===== src/rtl/bcd_ctrl_pkg.sv =====
// Shared definitions for the BCD counter controller: command opcodes,
// controller state encoding and the BCD digit helper.
package bcd_ctrl_pkg;

  localparam logic [1:0] OP_CLEAR = 2'b00;
  localparam logic [1:0] OP_START = 2'b01;
  localparam logic [1:0] OP_STOP  = 2'b10;
  localparam logic [1:0] OP_LOAD  = 2'b11;

  localparam logic [3:0] BCD_MAX = 4'd9;

  typedef enum logic [1:0] {
    ST_IDLE = 2'd0,
    ST_RUN  = 2'd1,
    ST_HOLD = 2'd2
  } state_t;

  // Non-decimal nibbles are forced to zero so every stored digit stays 0..9.
  function automatic logic [3:0] bcd_sanitize(input logic [3:0] nib);
    return (nib > BCD_MAX) ? 4'd0 : nib;
  endfunction

endpackage


===== src/rtl/bcd_counter_ctrl_digit.sv =====
// One mod-10 BCD digit. Load has priority over increment; carry_out fires
// when this digit is incremented from 9 so the next digit advances on the
// same edge.
module bcd_digit (
  input  logic       clk,
  input  logic       rst,
  input  logic       inc_en,
  input  logic       load_en,
  input  logic [3:0] load_val,
  output logic [3:0] value,
  output logic       carry_out
);
  import bcd_ctrl_pkg::*;

  logic [3:0] value_q;
  logic [3:0] value_d;

  // Next digit value: load, increment with decimal rollover, or hold.
  always_comb begin
    value_d = value_q;
    if (load_en) begin
      value_d = load_val;
    end else if (inc_en) begin
      value_d = (value_q >= BCD_MAX) ? 4'd0 : value_q + 4'd1;
    end
  end

  // Digit register.
  always_ff @(posedge clk or posedge rst) begin
    if (rst) value_q <= 4'd0;
    else     value_q <= value_d;
  end

  assign value     = value_q;
  assign carry_out = inc_en & (value_q == BCD_MAX);

endmodule


===== src/rtl/bcd_counter_ctrl.sv =====
// BCD event/time counter sequencer: command handshake, IDLE/RUN/HOLD FSM,
// count prescaler and a carry-rippled cascade of bcd_digit instances.
// Optional feature macro CMP_MATCH_EN adds cmp_value/match with auto-stop
// on a tick that lands on cmp_value.
module bcd_counter_ctrl #(
  parameter int DIGITS   = 4,
  parameter int PRESCALE = 1
) (
  input  logic                  clk,
  input  logic                  rst,
  input  logic                  cmd_valid,
  output logic                  cmd_ready,
  input  logic [1:0]            cmd_op,
  input  logic [4*DIGITS-1:0]   cmd_data,
  output logic [4*DIGITS-1:0]   count,
  output logic                  running,
  output logic                  wrap
`ifdef CMP_MATCH_EN
  ,
  input  logic [4*DIGITS-1:0]   cmp_value,
  output logic                  match
`endif
);
  import bcd_ctrl_pkg::*;

  localparam logic [15:0] PRESC_LAST = 16'(PRESCALE - 1);

  state_t              state_q, state_d;
  logic [15:0]         presc_q, presc_d, presc_adv;
  logic                cmd_ready_q, cmd_ready_d;
  logic                wrap_q, wrap_d;
  logic                accept;
  logic                tick;
  logic                digit_load;
  logic [4*DIGITS-1:0] load_vec;
  logic [DIGITS:0]     carry;

  // A command that arrives on a tick cycle suppresses that tick.
  assign accept   = cmd_valid & cmd_ready_q;
  assign tick     = (state_q == ST_RUN) & (presc_q == PRESC_LAST) & ~accept;
  assign carry[0] = tick;

  // Digit cascade: each digit's increment enable is the carry of the one below.
  for (genvar i = 0; i < DIGITS; i++) begin : g_digit
    bcd_digit u_digit (
      .clk       (clk),
      .rst       (rst),
      .inc_en    (carry[i]),
      .load_en   (digit_load),
      .load_val  (load_vec[4*i +: 4]),
      .value     (count[4*i +: 4]),
      .carry_out (carry[i+1])
    );
  end

`ifdef CMP_MATCH_EN
  logic                match_q, match_d;
  logic [4*DIGITS-1:0] count_next;

  // Value the digits will hold after this edge's tick, for the compare.
  always_comb begin
    count_next = count;
    for (int i = 0; i < DIGITS; i++) begin
      if (carry[i]) begin
        count_next[4*i +: 4] = (count[4*i +: 4] >= BCD_MAX) ? 4'd0 : count[4*i +: 4] + 4'd1;
      end
    end
  end
`endif

  // Command decode, next state, prescaler and handshake turnaround.
  always_comb begin
    state_d     = state_q;
    presc_adv   = (presc_q == PRESC_LAST) ? 16'd0 : presc_q + 16'd1;
    presc_d     = presc_q;
    cmd_ready_d = ~accept;
    wrap_d      = tick & carry[DIGITS];
    digit_load  = 1'b0;
    load_vec    = '0;
`ifdef CMP_MATCH_EN
    match_d     = 1'b0;
`endif
    if (accept) begin
      case (cmd_op)
        OP_CLEAR: begin
          state_d    = ST_IDLE;
          presc_d    = 16'd0;
          digit_load = 1'b1;
        end
        OP_START: begin
          if (state_q != ST_RUN) begin
            state_d = ST_RUN;
            presc_d = 16'd0;
          end else begin
            presc_d = presc_adv;
          end
        end
        OP_STOP: begin
          if (state_q == ST_RUN) state_d = ST_HOLD;
        end
        OP_LOAD: begin
          digit_load = 1'b1;
          presc_d    = 16'd0;
          for (int i = 0; i < DIGITS; i++) begin
            load_vec[4*i +: 4] = bcd_sanitize(cmd_data[4*i +: 4]);
          end
          if (state_q == ST_IDLE) state_d = ST_HOLD;
        end
        default: ;
      endcase
    end else if (state_q == ST_RUN) begin
      presc_d = presc_adv;
`ifdef CMP_MATCH_EN
      if (tick && (count_next == cmp_value)) begin
        match_d = 1'b1;
        state_d = ST_HOLD;
      end
`endif
    end
  end

  // Control registers.
  always_ff @(posedge clk or posedge rst) begin
    if (rst) begin
      state_q     <= ST_IDLE;
      presc_q     <= 16'd0;
      cmd_ready_q <= 1'b1;
      wrap_q      <= 1'b0;
    end else begin
      state_q     <= state_d;
      presc_q     <= presc_d;
      cmd_ready_q <= cmd_ready_d;
      wrap_q      <= wrap_d;
    end
  end

`ifdef CMP_MATCH_EN
  // Match pulse register.
  always_ff @(posedge clk or posedge rst) begin
    if (rst) match_q <= 1'b0;
    else     match_q <= match_d;
  end

  assign match = match_q;
`endif

  assign cmd_ready = cmd_ready_q;
  assign running   = (state_q == ST_RUN);
  assign wrap      = wrap_q;

endmodule


===== config.mk =====
export PLATFORM = ihp-sg13g2
export DESIGN_NAME = bcd_counter_ctrl
export DESIGN_NICKNAME = d
export VERILOG_FILES = /design/src/rtl/bcd_ctrl_pkg.sv /design/src/rtl/bcd_counter_ctrl_digit.sv /design/src/rtl/bcd_counter_ctrl.sv
export SDC_FILE = /design/constraint.sdc
export NUM_CORES = 1
export LEC_CHECK = 0
export ABC_AREA = 1
export BUFFER_PORTS_ARGS = -buffer_cell sg13g2_buf_2
export CAP_MARGIN = 20
export CORE_ASPECT_RATIO = 0.8
export CORE_MARGIN = 20
export CORE_UTILIZATION = 45
export CTS_CLUSTER_SIZE = 4
export DETAILED_ROUTE_END_ITERATION = 10
export GPL_TIMING_DRIVEN = 0
export PLACE_DENSITY = 0.7
export RECOVER_POWER = 100
export REMOVE_ABC_BUFFERS = 1
export SYNTH_ARGS = -nofsm -noshare
export SYNTH_HDL_FRONTEND = slang
export SYNTH_SLANG_ARGS = --single-unit

===== constraint.sdc =====
create_clock -name clk -period 1.35 [get_ports clk]
set_clock_uncertainty 0.2 [all_clocks]
set_input_delay 0.2025 -clock clk [delete_from_list [all_inputs] [get_ports clk]]
set_output_delay 0.2025 -clock clk [all_outputs]
set_load 0.01 [all_outputs]

===== ihp-sg13g2_excerpts/config.mk =====
# From ihp-sg13g2/config.mk (excerpt)
# The design's config.mk overrides what is set with ?=.
export DONT_USE_CELLS += \
sg13g2_lgcp_1 \
sg13g2_sighold \
sg13g2_slgcp_1 \
sg13g2_dfrbp_2
export IO_PLACER_V ?= Metal2
export IO_PLACER_H ?= Metal3
export CORE_MARGIN ?= 17.5
export PLACE_DENSITY ?= 0.65
export MIN_ROUTING_LAYER    ?= Metal2
export MAX_ROUTING_LAYER    ?= Metal5

===== ihp-sg13g2_excerpts/tech.lef =====
# From ihp-sg13g2/lef/sg13g2_tech.lef (excerpt)
LAYER Metal2
  TYPE ROUTING ;
  DIRECTION VERTICAL ;
  PITCH 0.48 ;
  WIDTH 0.20 ;
END Metal2
LAYER Metal3
  TYPE ROUTING ;
  DIRECTION HORIZONTAL ;
  PITCH 0.42 ;
  WIDTH 0.20 ;
END Metal3
LAYER Metal4
  TYPE ROUTING ;
  DIRECTION VERTICAL ;
  PITCH 0.48 ;
  WIDTH 0.20 ;
END Metal4
LAYER Metal5
  TYPE ROUTING ;
  DIRECTION HORIZONTAL ;
  PITCH 0.42 ;
  WIDTH 0.20 ;
END Metal5
# From ihp-sg13g2/lef/sg13g2_stdcell.lef (excerpt)
SITE CoreSite
  CLASS CORE ;
  SIZE 0.48 BY 3.78 ;
END CoreSite

===== ihp-sg13g2_excerpts/setRC.tcl =====
# From ihp-sg13g2/setRC.tcl (excerpt)
# kohm/um and pF/um, for estimates until the routed wires are extracted.
set_layer_rc -layer Metal2 -resistance 2.53519E-03 -capacitance 1.69121E-04
set_layer_rc -layer Metal3 -resistance 1.54329E-03 -capacitance 1.82832E-04
set_layer_rc -layer Metal4 -resistance 6.31424E-04 -capacitance 1.66454E-04
set_layer_rc -layer Metal5 -resistance 6.84051E-04 -capacitance 8.57431E-05
set_wire_rc -signal -resistance 2.07259E-03 -capacitance 1.73072E-04
set_wire_rc -clock -resistance 2.48603E-03 -capacitance 1.44812E-04

===== ihp-sg13g2_excerpts/cells.lib =====
/* An excerpt, not the whole library; the values are those that the flow read. It holds, for a
   selection of cell families, the type with the most total area after synthesis of the first run.
   It also covers part of the worst setup path after synthesis of the first run. Some of that path's
   arcs have their delay table, in full. Other cells, attributes and tables are omitted. */
/* ihp-sg13g2/lib/sg13g2_stdcell_typ_1p20V_25C.lib */
library (sg13g2_stdcell_typ_1p20V_25C) {
  delay_model : table_lookup;
  capacitive_load_unit (1,pf);
  leakage_power_unit : "1pW";
  time_unit : "1ns";
  voltage_unit : "1V";
  nom_temperature : 25;
  nom_voltage : 1.2;
  operating_conditions (sg13g2_stdcell_typ_1p20V_25C) {
    process : 1;
    temperature : 25;
    voltage : 1.2;
  }
  lu_table_template (TIMING_DELAY_7x7ds1) {
    variable_1 : input_net_transition;
    variable_2 : total_output_net_capacitance;
  }
  cell (sg13g2_dfrbpq_1) {
    area : 48.9888;
    cell_leakage_power : 510.516;
    pin (Q) {
      direction : "output";
      function : "IQ";
    }
    pin (CLK) {
      direction : "input";
      capacitance : 0.00276968;
    }
    pin (D) {
      direction : "input";
      capacitance : 0.00141962;
    }
    pin (RESET_B) {
      direction : "input";
      capacitance : 0.00508666;
    }
    ff (IQ,IQN) {
      clear : "RESET_B'";
      clocked_on : "CLK";
      next_state : "D";
    }
  }
  cell (sg13g2_inv_1) {
    area : 5.4432;
    pin (Y) {
      direction : "output";
      function : "!(A)";
      timing () {
        related_pin : "A";
        timing_sense : negative_unate;
        timing_type : combinational;
        cell_rise (TIMING_DELAY_7x7ds1) {
          index_1 ("0.0186, 0.0966, 0.174, 0.3294, 0.6408, 1.263, 2.5074");
          index_2 ("0.001, 0.0234, 0.039, 0.0648, 0.108, 0.18, 0.3");
          values ( \
            "0.0205647, 0.0848969, 0.128137, 0.199515, 0.318905, 0.518173, 0.849492", \
            "0.0398334, 0.127379, 0.172342, 0.243951, 0.363448, 0.563548, 0.894211", \
            "0.0494593, 0.16103, 0.211237, 0.285953, 0.405855, 0.604919, 0.93662", \
            "0.06145, 0.213087, 0.276414, 0.363301, 0.491278, 0.693125, 1.02497", \
            "0.0755205, 0.288689, 0.374069, 0.487653, 0.64212, 0.86334, 1.20383", \
            "0.0904964, 0.386189, 0.508826, 0.663145, 0.869187, 1.1435, 1.52963", \
            "0.103076, 0.507299, 0.680755, 0.904929, 1.19043, 1.56201, 2.05537" \
          );
        }
      }
    }
    pin (A) {
      direction : "input";
      capacitance : 0.00286745;
    }
  }
  cell (sg13g2_nand2_1) {
    area : 7.2576;
    cell_leakage_power : 81.2456;
    pin (Y) {
      direction : "output";
      function : "!(A*B)";
      timing () {
        related_pin : "A";
        timing_sense : negative_unate;
        timing_type : combinational;
        cell_fall (TIMING_DELAY_7x7ds1) {
          index_1 ("0.0186, 0.0966, 0.174, 0.3294, 0.6408, 1.263, 2.5074");
          index_2 ("0.001, 0.0234, 0.039, 0.0648, 0.108, 0.18, 0.3");
          values ( \
            "0.0301493, 0.124142, 0.187883, 0.29313, 0.469409, 0.762919, 1.25192", \
            "0.0529312, 0.165599, 0.230177, 0.335584, 0.511926, 0.805905, 1.2946", \
            "0.0657727, 0.201198, 0.27019, 0.377409, 0.55381, 0.84744, 1.33675", \
            "0.083334, 0.257155, 0.338092, 0.455491, 0.636576, 0.930417, 1.41947", \
            "0.108238, 0.339725, 0.442995, 0.58445, 0.789091, 1.09727, 1.58804", \
            "0.142924, 0.458353, 0.594399, 0.778627, 1.03151, 1.38982, 1.91688", \
            "0.191579, 0.617376, 0.80621, 1.05328, 1.38733, 1.84044, 2.47157" \
          );
        }
      }
    }
    pin (A) {
      direction : "input";
      capacitance : 0.00288593;
    }
    pin (B) {
      direction : "input";
      capacitance : 0.00297812;
    }
  }
  cell (sg13g2_nor2_1) {
    area : 7.2576;
    cell_leakage_power : 82.9235;
    pin (Y) {
      direction : "output";
      function : "!(A+B)";
    }
    pin (A) {
      direction : "input";
      capacitance : 0.00304068;
    }
    pin (B) {
      direction : "input";
      capacitance : 0.00291906;
    }
  }
  cell (sg13g2_nor2_2) {
    area : 10.8864;
    pin (Y) {
      direction : "output";
      function : "!(A+B)";
      timing () {
        related_pin : "B";
        timing_sense : negative_unate;
        timing_type : combinational;
        cell_rise (TIMING_DELAY_7x7ds1) {
          index_1 ("0.0186, 0.0966, 0.174, 0.3294, 0.6408, 1.263, 2.5074");
          index_2 ("0.001, 0.0234, 0.039, 0.0648, 0.108, 0.18, 0.3");
          values ( \
            "0.0310609, 0.0993172, 0.144975, 0.219761, 0.344584, 0.552478, 0.899323", \
            "0.0515849, 0.133242, 0.179925, 0.255235, 0.380412, 0.588677, 0.935714", \
            "0.062146, 0.161613, 0.212425, 0.289809, 0.415365, 0.623506, 0.970105", \
            "0.0767924, 0.204997, 0.266687, 0.354271, 0.486423, 0.696637, 1.04305", \
            "0.0960221, 0.26652, 0.346924, 0.456857, 0.612191, 0.839146, 1.19266", \
            "0.121341, 0.34647, 0.454533, 0.599503, 0.797765, 1.07213, 1.46405", \
            "0.153764, 0.45101, 0.594452, 0.790402, 1.05603, 1.41106, 1.90204" \
          );
        }
      }
    }
    pin (A) {
      direction : "input";
      capacitance : 0.00580332;
    }
    pin (B) {
      direction : "input";
      capacitance : 0.00560432;
    }
  }
  cell (sg13g2_o21ai_1) {
    area : 9.072;
    cell_leakage_power : 126.64;
    pin (Y) {
      direction : "output";
      function : "!((A1+A2)*B1)";
    }
    pin (A1) {
      direction : "input";
      capacitance : 0.00337155;
    }
    pin (A2) {
      direction : "input";
      capacitance : 0.0033406;
    }
    pin (B1) {
      direction : "input";
      capacitance : 0.00320963;
    }
  }
}

# Word-level counts from Yosys, hierarchy flattened

Cells that the tools add are included.

Register bits after elaboration: 36
Output and inout port bits: 19
Word-level logic and storage cells: 83

Add/sub/neg operators: 5
Magnitude comparators: 8
Eq/ne operators: 13
Mux-type cells: 29
Bitwise logic cells: 9
Reductions and logical operators: 11

Operator list:

| kind                                                  | count |
|---|---|
| two-way mux 16 bit                                    | 6 |
| two-way mux 4 bit                                     | 16 |
| one-hot mux 16 bit (2 select lines)                   | 1 |
| adder 16 x 1 -> 16 bit, second input constant         | 1 |
| adder 4 x 1 -> 4 bit, second input constant           | 4 |
| equality test 4 bit, second input constant            | 4 |
| >= comparator 4 bit, second input constant            | 4 |
| > comparator 4 bit, second input constant             | 4 |
| logical NOT 16 bit                                    | 1 |
| nonzero test 2 bit                                    | 5 |
| bitwise AND 1 bit                                     | 8 |
| one-hot mux 2 bit (4 select lines)                    | 1 |
| two-way mux 2 bit                                     | 3 |
| inequality test 2 bit, second input constant          | 3 |
| equality test 2 x 1 -> 1 bit, second input constant   | 2 |
| equality test 2 bit, second input constant            | 2 |
| logical NOT 2 bit                                     | 2 |
| AND reduction 4 bit                                   | 1 |
| inequality test 3 x 2 -> 1 bit, second input constant | 1 |
| two-way mux 1 bit                                     | 2 |
| inequality test 2 x 1 -> 1 bit, second input constant | 1 |
| AND reduction 2 bit                                   | 1 |
| OR reduction 2 bit                                    | 1 |
| inverter 1 bit                                        | 1 |

# Depth between registers and ports, before layout

Gate-level depths: netlist of the first run.

Depth in word-level cells: 8
Mapped depth: 11
Mapped depth without buffers: 11

# Modules after synthesis

A second synthesis of the first run with hierarchy kept.

Cell total of the unflattened synthesis: 325
Area, all modules: 4,259.8 um^2

Modules (own cells, without submodules):

| module           | instances | cells an instance | area each (um^2) |
|---|---|---|---|
| bcd_counter_ctrl | 1         | 165               | 2,177.3 |
| bcd_digit        | 4         | 40                | 520.6 |

# Worst setup path after synthesis of the first run

No wires, ideal clock.

Path kind: register to register
From: register state_q[0]
To: register g_digit[3].u_digit.value_q[0]
Arrival: 918 ps
Setup slack: 113 ps
Cell stages (with the launch flop): 11
Path buffers: 0
Cells stage by stage: dfrbpq_1 inv_1 nor2_2 nand2_2 inv_1 nand3_1 nor2b_2 nand3_1 nand2_2 nand2_1 nand2_1

Cells in the longest elaborated chain, start to end: 7

RTL lines:

| element                         | line                         | source |
|---|---|---|
| from (decl)                     | bcd_counter_ctrl.sv:28       | `state_t state_q, state_d;` |
| from (signal assigned)          | bcd_counter_ctrl.sv:130      | `state_q <= state_d;` |
| equality test 2 x 1 -> 1 bit    | --                           |  |
| net running                     | bcd_counter_ctrl.sv:16       | `output logic running,` |
| bitwise AND 1 bit (2 in series) | bcd_counter_ctrl.sv:40       | `assign tick = (state_q == ST_RUN) & (presc_q == PRESC_LAST) & ~accept;` |
| bitwise AND 1 bit (3 in series) | bcd_counter_ctrl_digit.sv:35 | `assign carry_out = inc_en & (value_q == BCD_MAX);` |
| nonzero test 2 bit (no line)    | --                           |  |
| to (signal assigned)            | bcd_counter_ctrl_digit.sv:31 | `else value_q <= value_d;` |
| to (decl)                       | bcd_counter_ctrl_digit.sv:15 | `logic [3:0] value_q;` |

The timed path passes the listed nets, and every way through them passes these cells.
A chain may end at the register's enable or synchronous reset.

# Final worst setup path of the first run

From: register cmd_ready_q, in the netlist cmd_ready
To: register g_digit[3].u_digit.value_q[2]

Cells in the longest elaborated chain, start to end: 7
Elaborated cells between the ends (all ways): 10
Classes of those cells: mux: 3; bitwise: 6; reduce/logical: 1

RTL lines:

| element                         | line                         | source |
|---|---|---|
| from (decl)                     | bcd_counter_ctrl.sv:30       | `logic cmd_ready_q, cmd_ready_d;` |
| from (signal assigned)          | bcd_counter_ctrl.sv:132      | `cmd_ready_q <= cmd_ready_d;` |
| bitwise AND 1 bit (*)           | bcd_counter_ctrl.sv:39       | `assign accept = cmd_valid & cmd_ready_q;` |
| inverter 1 bit                  | bcd_counter_ctrl.sv:40       |  |
| bitwise AND 1 bit               | bcd_counter_ctrl.sv:40       |  |
| bitwise AND 1 bit (3 in series) | bcd_counter_ctrl_digit.sv:35 |  |
| nonzero test 2 bit (no line)    | --                           |  |

Mark *: on every way between the ends. The rest lies on a longest branch, timed or not.

# The excerpt's cells in the synthesized netlist of the first run

Cells by type:

| cell type        | count | area of all instances (um^2) |
|---|---|---|
| dfrbpq_1         | 36    | 1,763.6 |
| nand2_1          | 53    | 384.7 |
| nor2_1           | 38    | 275.8 |
| o21ai_1          | 28    | 254.0 |
| inv_1            | 44    | 239.5 |
| nor2_2           | 4     | 43.5 |
| other types (18) | 92    | 917.7 |
| all cells        | 295   | 3,878.8 |

# Cell delays on the worst setup path before layout of the first run

No wires, ideal clock.

Path kind: register to register
Clock arrival at the launching flip-flop: 0.0000 ns

Arcs:

| cell type | arc      | transitions  | input slew (ns) | load capacitance (pF) | cell delay (ns) |
|---|---|---|---|---|---|
| dfrbpq_1  | CLK to Q | rise to rise | 0.0000          | 0.0090                | 0.1707 |
| inv_1     | A to Y   | rise to fall | 0.0480          | 0.0055                | 0.0397 |
| nor2_2    | B to Y   | fall to rise | 0.0287          | 0.0186                | 0.0887 |
| nand2_2   | A to Y   | rise to fall | 0.0950          | 0.0085                | 0.0681 |
| inv_1     | A to Y   | fall to rise | 0.0508          | 0.0031                | 0.0355 |
| nand3_1   | C to Y   | rise to fall | 0.0276          | 0.0084                | 0.1048 |
| nor2b_2   | A to Y   | fall to rise | 0.0989          | 0.0081                | 0.0752 |
| nand3_1   | A to Y   | rise to fall | 0.0653          | 0.0197                | 0.1786 |
| nand2_2   | A to Y   | fall to rise | 0.1871          | 0.0117                | 0.0766 |
| nand2_1   | A to Y   | rise to fall | 0.0630          | 0.0028                | 0.0518 |
| nand2_1   | A to Y   | fall to rise | 0.0373          | 0.0014                | 0.0290 |

Arrival: 0.9185 ns
Data required time: 1.0315 ns
Setup slack: 0.1130 ns

==> reports/metrics.cfg, run 1 <==
[place]
dp_hpwl_mm=5.856
gp_congestion=0.4987
portBuffers=39

[global_routing]
grt_max_degree=9
grt_usage_pct=6.198
metal3_usage_pct=10.38
grt.busiest_layer=Metal2
first_global_vias=2104
metal4_usage_pct=0
overflow=0
grt_pass1_wl_mm=12.43
antenna_found_initial=0
metal2_usage_pct=14.79

[die]
nWellTaps=0
die-area_sq_um=17690
die_w_um=143.8
core_area_sq_um=8192
initial_utilization_pct=47.35
die_h_um=123.0
ioPinCount=40
num_rows=21

[worst_hold_path]
min_path_type=in -> reg

[logic_synthesis]
ys.warnings.count=1
ys_seq_area_share_pct=45.47
postSynthAreaPerCell_sq_um=13.15
synth_compound_area_share_pct=13.51
ys_types=24
synthCells=295
synth_mux_area_share_pct=0
yosys.area_share.simple_pct=31.43
synth_area_sq_um=3879
ys_seq_elements=36
synth_comb_area_leader=simple AND/OR/NAND/NOR gates
synth-xor-area-share_pct=2.994

[power_and_ir_drop]
p_leak_nw=237.3
peakVddDrop_mv=5.021
p_per_area_nw_per_um2=723.7

[worst_setup_path]
critPathCaptureType=register
reg2reg_slack_ns=0.05
cp_num_cells=11
path_buf_inv=3
cp-startpoint=cmd_ready
r2r-start=cmd_ready
cpLargestDelayFamily=simple AND/OR/NAND/NOR gates
reg2reg_to=g_digit[3].u_digit.value[2]
crit_fanout=8
slowest_stage=dfrbpq_2
reg2regPathDepth=11
cp_cell_sequence=nor2_2 -> nand2_2 -> inv_1 -> nand2_2 -> buf_4 -> nand2_1 -> inv_1 -> nand3_1 -> o21ai_1 -> nand2_1 -> nand2_1
slowest_delay_ns=0.19
endpoint=g_digit[3].u_digit.value[2]
required_ns=1.26
cp.arrival_ns=1.21
worst_setup_path_start_kind=register
cpMostUsedCell=nand2_1
crit_type=reg -> reg

[clock_tree]
cts_tree=built
clk_latency_ns=0.22
cts-htree-levels=3
cts.sinks=36
cts-root-buf=buf_4
cts_made_buffers=9
cts.path.max_buffers=2
path_clk_slew_ns=0.04

[finish]
fillers=444
drive_above_1_share_pct=30.24
syn_to_final_growth_pct=25.02
final_util_pct=59.20
diodes=0
final_cell_mix=inv_1, buf_2, nand2_1, o21ai_1, nand3_1
fin_nets=396
layout_commonest_cell=inv_1

[timing]
whs_ns=0.01821
worstMarginPinSlew_ns=0.2442
layout_worst_path_cycle_share_pct=96.38
hold_viol_final=0
rsz0062_at_grt=true
slew_viol_final=0
relSlewSlack_pct=90.26
finalCriticalPeriod_ns=1.301
drv_fanout=0
setup-tns-final_ns=0
finalSetupViolCount=0
fmax_mhz=768.6

[route]
wl_per_cell_um=20.39
routed-wl-metal4_um=95
routed-wl-metal3_mm=3.453
viasPerCell=5.565
drt_iter0_drc=83
wirelength_mm=7.687
ant_nets=0
first_pass_iters=4
wl_metal2_mm=4.138
drc=0
num_vias=2098

[job]
drv_cap=0

[run_status]
status=finished, final reports clean

[Yosys cell counts]
| library cell | instances | area (sq um) |
|---|---|---|
| nor2b_1 | 4 | 36.29 |
| buf_1 | 1 | 7.258 |
| nor3_1 | 13 | 117.9 |
| a22oi_1 | 9 | 97.64 |
| xor2_1 | 2 | 29.03 |
| a221oi_1 | 1 | 14.52 |
| o21ai_1 | 28 | 254.0 |
| nand2b_1 | 3 | 27.22 |
| nand2_1 | 53 | 384.7 |
| nand3b_1 | 1 | 12.70 |
| a21oi_1 | 16 | 145.2 |
| nor2b_2 | 1 | 12.70 |
| and2_1 | 3 | 27.22 |
| dfrbpq_1 | 36 | 1764 |
| nor4_1 | 1 | 10.89 |
| xnor2_1 | 6 | 87.09 |
| buf_2 | 1 | 9.072 |
| nor2_1 | 38 | 275.8 |
| nand4_1 | 1 | 10.89 |
| nand2_2 | 3 | 32.66 |
| inv_1 | 44 | 239.5 |
| nand3_1 | 25 | 226.8 |
| a21o_1 | 1 | 12.70 |
| nor2_2 | 4 | 43.55 |
[cells by family after synthesis]
group                     after synthesis
DFF                                    36
xor gates and xnor gates                8
AOI/OAI and AO/OA                      55
and+or+nand+nor                       150
buffers and inverters                  46
[sequential cells by signal, summed over array words and instances (netlist names)]
register	count
g_digit.u_digit.value	16
presc_q	16
cmd_ready	1
wrap	1
state_q	2
[worst reg2reg max path, stage delays in order (launching register included)]
cell and delay [ns]:
dfrbpq_2 0.19, nor2_2 0.04, nand2_2 0.05, inv_1 0.07, nand2_2 0.08, buf_4 0.15
nand2_1 0.11, inv_1 0.07, nand3_1 0.08, o21ai_1 0.05, nand2_1 0.07, nand2_1 0.03
[where the power goes]
part	switching, mW	internal, mW
clock	0.252	0.253
combinational	0.534	0.452
sequential	0.213	1.81
total	0.998	2.51
[stage by stage]
| stage | setup WS (ns) | power [mW] | instances | instance area, sq um |
|---|---|---|---|---|
| CTS | -0.03679 | 3.483 | 367 | 4627 |
| finish | 0.04885 | 3.510 | 377 | 4850 |
| global route | -0.1058 | 3.727 | 377 | 4850 |
| floorplan | 0.009781 | 2.579 | 293 | 3863 |
| global placement | -0.2141 | 2.889 | 332 | 4217 |
| detailed placement | -0.2659 | 2.934 | 342 | 4289 |
[routing by layer]
metal / up-vias / share of wire [%]
Metal5: - / 0
Metal4: 0 / 1.2
Metal3: 22 / 45
Metal2: 923 / 54
Metal1: 1153 / -
[how the worst min path moves through the flow]
stage	from	end	slack [ns]	depth (start not counted)
finish	cmd_data[0]	g_digit[0].u_digit.value[0]	0.02	3
global route	cmd_data[5]	g_digit[1].u_digit.value[1]	0.02	3
CTS	cmd_valid	cmd_ready	-0.06	3
detailed placement	cmd_ready	cmd_ready	0.06	1
global placement	cmd_ready	cmd_ready	0.06	1
floorplan	cmd_ready	cmd_ready	0.05	1
[cell type report]
cell class                 count  area (sq um)  share of cell area [%]
clock buffer                   9         130.6                   2.694
clock inverter                 4         21.77                  0.4489
inverter                      44         255.8                   5.275
multi-input combinational    213          1989                   41.00
sequential                    36          1789                   36.89
timing repair buffer          71         664.1                   13.69
[repair_timing]
| action | in CTS | in global routing |
|---|---|---|
| hold buffers | 3 | 1 |
| hold endpoints to repair | 4 | 1 |
| gates resized for setup | 17 | 48 |
| endpoints found under the setup margin | 26 | 28 |
| pin swaps | 7 | 17 |
| setup buffers | 10 | 10 |
Note: power is estimated with default switching activity, not from simulation.
==> inputs of run 2 (changes only) <==
Settings changed: CORE_MARGIN 20 to default.
==> run 2 against run 1 <==
Effect of this change: routed wire length is 1.1% higher; sequential power hardly changed; final cell count is 0.53% higher; design area is 1.5% lower; via count is 2.2% higher; sequential share of layout area is 0.23 points higher; largest cell class unchanged; the run now ends with setup timing unresolved; critical endpoint is now g_digit[3].u_digit.value[1]; largest power group unchanged; flip-flop and latch count stayed put.
==> reports/metrics.cfg, run 2 (synthesis results as in run 1) <==
[timing]
worstMarginPinSlew_ns=0.2491  ; +0.004849 ns
finalCriticalPeriod_ns=1.375  ; +0.07346 ns
relSlewSlack_pct=90.07  ; -0.19 points
drv_fanout=0  ; unchanged
finalSetupViolCount=5  ; +5
rsz0062_at_grt=true
fmax_mhz=727.5  ; -5.3%
layout_worst_path_cycle_share_pct=101.8  ; +5.4 points
slew_viol_final=0  ; unchanged
setup_ws_ns=-0.02461  ; -0.07346 ns
hold_viol_final=0  ; unchanged

[job]
drv_cap=0  ; unchanged

[clock_tree]
clk_latency_ns=0.22  ; about the same
path_clk_slew_ns=0.04  ; about the same
cts-htree-levels=3  ; unchanged
cts-root-buf=buf_4
cts_tree=built
cts_made_buffers=9  ; unchanged
cts.sinks=36  ; unchanged
cts.path.max_buffers=2  ; unchanged

[route]
first_pass_iters=4  ; unchanged
routed-wl-metal3_mm=3.539  ; +2.5%
drc=0  ; unchanged
wirelength_mm=7.772  ; +1.1%
wl_per_cell_um=20.51  ; +0.57%
wl_metal2_mm=4.068  ; -1.7%
drt_iter0_drc=77  ; -7.2%
ant_nets=0  ; unchanged
routed-wl-metal4_um=164  ; +73%
num_vias=2145  ; +2.2%
viasPerCell=5.660  ; +1.7%

[finish]
final_util_pct=58.29  ; -0.91 points
syn_to_final_growth_pct=23.11
final_cell_mix=inv_1, nand2_1, buf_1, nor2_1, dfrbpq_1
fillers=479  ; +7.9%
seqCellArea_sq_um=1773  ; -0.91%
fin_nets=398  ; +0.51%
diodes=0  ; unchanged
multi_input_area_sq_um=1960  ; -1.5%
layout_commonest_cell=inv_1
drive_above_1_share_pct=20.58  ; -9.7 points

[global_routing]
grt_usage_pct=6.627  ; +0.43 points
grt_max_degree=9  ; unchanged
grt_pass1_wl_mm=12.41  ; -0.12%
overflow=0  ; unchanged
first_global_vias=2182  ; +3.7%
antenna_found_initial=0  ; unchanged

[power_and_ir_drop]
total_power_mw=3.475  ; -1.0%
p_per_area_nw_per_um2=727.6  ; +0.54%
peakVddDrop_mv=5.933  ; +18%
p_leak_nw=232.1  ; -2.2%

[worst_setup_path]
slowest_stage=dfrbpq_2
worst_setup_path_start_kind=register
cp_cell_sequence=inv_2 -> nor2_2 -> nand2_2 -> buf_1 -> inv_1 -> nand3_1 -> nor2b_2 -> nand3_1 -> buf_4 -> nand2_2 -> nand2_2 -> nand2_2
cp.arrival_ns=1.28  ; +0.07 ns
slowest_delay_ns=0.20  ; about the same
critPathCaptureType=register
crit_type=reg -> reg
crit_fanout=6  ; -2
cpMostUsedCell=nand2_2
required_ns=1.25  ; about the same

[run_status]
violations=setup timing
status=complete, but fails checks

[worst_hold_path]
min_path_type=in -> reg

[die]
nWellTaps=0  ; unchanged
num_rows=21  ; unchanged
die_w_um=138.8  ; -3.5%
ioPinCount=40  ; unchanged
initial_utilization_pct=47.35  ; unchanged
core_area_sq_um=8192  ; unchanged
die-area_sq_um=16390  ; -7.4%
die_h_um=118.0  ; -4.1%

[place]
dp_hpwl_mm=5.765  ; -1.6%
gp_congestion=0.4996  ; +0.18%
pre_cts_ws_ns=-0.2406  ; +0.02530 ns
portBuffers=39  ; unchanged

## run 2: changes by cell type in the layout (fill, tap and decap cells not counted), sizes merged
cell,change
buf,+1
dlygate4sd3,+1
## run 2: cell type report
cell class,instances,share of cell area (%)
timing repair buffer,73,13.49
clock buffer,9,2.736
clock inverter,4,0.4559
sequential,36,37.12
multi-input combinational,213,41.03
inverter,44,5.167
## run 2: power breakdown
part	switching, mW	internal (mW)
clock	0.256	0.253
sequential	0.213	1.80
combinational	0.537	0.413
## run 2: per-layer routing
| layer | GRT usage [%] | share of wire [%] | vias up |
|---|---|---|---|
| Metal5 | 0 | 0 | - |
| Metal4 | 0 | 2.1 | 0 |
| Metal3 | 11.25 | 46 | 38 |
| Metal2 | 15.82 | 52 | 950 |
| Metal1 | - | - | 1157 |
## run 2: final timing paths
| path | startpoint | cells past startpoint | to | slack (ns) |
|---|---|---|---|---|
| worst max-delay path | state_q[0] | 12 | g_digit[3].u_digit.value[1] | -0.02 |
| worst min-delay path | cmd_data[2] | 3 | g_digit[0].u_digit.value[2] | 0.006 |
| worst max register to register | state_q[0] | 12 | g_digit[3].u_digit.value[1] | -0.02 |
| worst min register to register | presc_q[0] | 1 | presc_q[0] | 0.11 |
| max in group asynchronous | rst | 5 | g_digit[3].u_digit.value[2] | 0.21 |
| min in group asynchronous | rst | 3 | g_digit[3].u_digit.value[3] | 0.17 |
## run 2: critical path, delay by kind of cell (launching register included)
family,cells,cell delay (ns)
DFF,1,0.20
and+or+nand+nor,8,0.61
buffers and inverters,4,0.25
## run 2: stage by stage
step / instance area (sq um) / cells / TNS, ns / hold WS (ns)
3_5_place_dp: 4304 / 344 / -3.908 / 0.06072
6_report: 4776 / 379 / -0.08898 / 0.005629
4_1_cts: 4619 / 369 / -0.01997 / -0.05017
5_1_grt: 4776 / 379 / -1.810 / 0.0002514
3_3_place_gp: 4217 / 332 / -10.92 / 0.06139
2_1_floorplan: 3863 / 293 / 0 / 0.04959
## run 2: timing repair
item / in CTS / in global routing
endpoints found under the setup margin: 24 / 29
resized for setup: 16 / 23
setup buffers: 11 / 10
pin swaps: 5 / 12
endpoints found under the hold margin: 3 / 3
hold buffers: 2 / 3
==> inputs of run 3 (changes only) <==
Settings changed: ABC_AREA 1 to default, CORE_MARGIN from default to 24, PLACE_DENSITY 0.7 to 0.69, SKIP_CTS_REPAIR_TIMING from default to 1.
==> run 3 against run 2 <==
Effect of this change: the flow still finishes with violations (setup timing); critical path depth decreased by 7; clock-buffer cell count unchanged; via count increased by 14%; first-iteration DRC count increased by 130%; final cell count increased by 2.6%; design area increased by 13%; clock power increased by 0.8%; non-clock buffer count increased by 25; routed wire length increased by 24%; critical path type unchanged; critical endpoint is now g_digit[3].u_digit.value[0].
==> reports/metrics.cfg, run 3 <==
[run_status]
status=complete, but fails checks
violations=setup timing

[clock_tree]
cts-htree-levels=3  ; unchanged
cts_made_buffers=9  ; unchanged
cts-root-buf=buf_4
path_clk_slew_ns=0.05  ; about the same
clk_latency_ns=0.23  ; about the same
cts.path.max_buffers=2  ; unchanged
cts.sinks=36  ; unchanged
cts_tree=built

[logic_synthesis]
yosysMostFrequentCell=dfrbpq_1
synth.area.top_cells=dfrbpq_1, o21ai_1, nor2_1, nand2_1, nand3_1
netlist.area_leader.share_pct=42.56  ; -2.9 points
ys.warnings.count=1  ; unchanged
synth_flop_cell=dfrbpq_1
synth_area_sq_um=4144  ; +6.8%
ys_seq_elements=36  ; unchanged
synthCells=285  ; -3.4%
yosysTopAreaCell=dfrbpq_1
synthTopCellsByCount=dfrbpq_1, nor2_1, nand2_1, o21ai_1
ys_seq_area_share_pct=42.56  ; -2.9 points
ys_types=32  ; +33%
postSynthAreaPerCell_sq_um=14.54  ; +11%

[die]
nWellTaps=0  ; unchanged
die_w_um=155.3  ; +12%
ioPinCount=40  ; unchanged
initial_utilization_pct=46.56  ; -0.80 points
num_rows=22  ; +4.8%
die-area_sq_um=20780  ; +27%
core_area_sq_um=8901  ; +8.7%
die_h_um=133.8  ; +13%

[global_routing]
first_global_vias=2295  ; +5.2%
antenna_found_initial=0  ; unchanged
grt_usage_pct=5.897  ; -0.73 points
grt_max_degree=9  ; unchanged
overflow=0  ; unchanged
grt_pass1_wl_mm=13.99  ; +13%

[route]
ant_nets=0  ; unchanged
first_pass_iters=4  ; unchanged
drt_iter0_drc=180  ; +130%
wl_metal2_mm=4.713  ; +16%
wirelength_mm=9.616  ; +24%
wl_per_cell_um=24.72  ; +21%
drc=0  ; unchanged
num_vias=2453  ; +14%
viasPerCell=6.306  ; +11%
routed-wl-metal4_um=299  ; +82%
routed-wl-metal3_mm=4.562  ; +29%

[timing]
drv_fanout=0  ; unchanged
rsz0062_at_grt=true
hold_viol_final=0  ; unchanged
setup-tns-final_ns=-1.225  ; -1.136 ns
fmax_mhz=671.3  ; -7.7%
layout_worst_path_cycle_share_pct=110.3  ; +8.5 points
finalCriticalPeriod_ns=1.490  ; +0.1150 ns
worstMarginPinSlew_ns=0.2745  ; +0.02540 ns
relSlewSlack_pct=89.05  ; -1.0 points
setup_ws_ns=-0.1396  ; -0.1150 ns
slew_viol_final=0  ; unchanged
finalSetupViolCount=19  ; +14

[finish]
fin_nets=408  ; +2.5%
final_cell_mix=buf_1, buf_2, nor2_1, o21ai_1, nand2_1
multi_input_area_sq_um=2368  ; +21%
layout_commonest_cell=buf_1
syn_to_final_growth_pct=30.34
fillers=497  ; +3.8%
seqCellArea_sq_um=1785  ; +0.72%
diodes=0  ; unchanged
drive_above_1_share_pct=21.85  ; +1.3 points

[power_and_ir_drop]
p_int_mw=2.241  ; -9.2%
power.switching_uw=786.4  ; -22%
combPwrFrac_pct=26.6  ; -0.7 points
p_leak_nw=247.0  ; +6.4%
p_sw_share_pct=25.97  ; -3.0 points
clockPowerShare_pct=16.9  ; +2.3 points
pwr-share-seq_pct=56.5  ; -1.5 points
p_per_area_nw_per_um2=560.6  ; -23%
peakVddDrop_mv=8.601  ; +45%

[worst_setup_path]
crit_fanout=5  ; -1
worst_setup_path_start_kind=register
cp.arrival_ns=1.40  ; +0.12 ns
crit_type=reg -> reg
critPathCaptureType=register
required_ns=1.26  ; about the same

[place]
gp_congestion=0.5025  ; +0.58%
dp_hpwl_mm=6.736  ; +17%
pre_cts_ws_ns=-0.5580  ; -0.3175 ns
portBuffers=39  ; unchanged

[job]
drv_cap=0  ; unchanged

[worst_hold_path]
min_path_type=in -> reg

-- run 3: logic make-up (layout without fill, tap and decap cells) --
family,count (synthesis),count (layout),synth area share (%)
DFF,36,36,42.56
AOI/OAI and AO/OA,56,56,13.26
buffers and inverters,19,123,2.934
and+or+nand+nor,157,157,34.94
muxes,4,4,1.751
xor gates and xnor gates,13,13,4.554
-- run 3: final timing paths --
path                        startpoint                          end  slack (ns)  cells after the start
min in group asynchronous          rst  g_digit[3].u_digit.value[3]        0.27                      3
max in group asynchronous          rst                    cmd_ready        0.07                      5
setup reg to reg            presc_q[4]  g_digit[3].u_digit.value[0]       -0.14                      5
setup / recovery            presc_q[4]  g_digit[3].u_digit.value[0]       -0.14                      5
hold reg to reg             state_q[1]                   state_q[1]        0.10                      2
hold / removal             cmd_data[6]  g_digit[1].u_digit.value[2]       0.007                      3
-- run 3: final cells by class --
class | instances | share of cell area, %
Multi-Input combinational cell | 230 | 43.84
Sequential cell | 36 | 33.05
Timing Repair Buffer | 98 | 19.08
Clock buffer | 9 | 2.419
Inverter | 12 | 1.209
Clock inverter | 4 | 0.4031
-- run 3: power groups by stage --
stage	Clock, mW	Sequential (mW)	Combinational (mW)
2_1_floorplan	0	1.71	0.385
3_3_place_gp	0	1.72	0.584
3_5_place_dp	0	1.72	0.607
4_1_cts	0.526	1.70	0.611
5_1_grt	0.580	1.72	0.879
6_report	0.513	1.71	0.804
-- run 3: layer usage --
layer   vias to the layer above  track usage [%]  share of wire (%)
Metal2                     1131            13.14                 49
Metal5                        -                0               0.43
Metal4                        5                0                3.1
Metal1                     1252                -                  -
Metal3                       65            10.68                 47
-- run 3: critical path, cell delays in order, from the launching register on --
cell and delay (ns):
dfrbpq_2 0.20, or4_1 0.29, nor3_2 0.16, and4_2 0.25, mux2_1 0.18, a21o_1 0.11
-- run 3: through the flow --
| step | util, % | total power [mW] | cells | instance area [sq um] | hold slack [ns] |
|---|---|---|---|---|---|
| floorplan | - | 2.097 | 278 | 4088 | 0.07006 |
| global placement | 49.90 | 2.305 | 317 | 4442 | 0.08803 |
| detailed placement | 51.12 | 2.330 | 332 | 4551 | 0.08684 |
| CTS | 52.83 | 2.842 | 345 | 4703 | -0.07831 |
| global route | 60.68 | 3.183 | 389 | 5401 | 0.0006868 |
| finish | 60.68 | 3.028 | 389 | 5401 | 0.006732 |
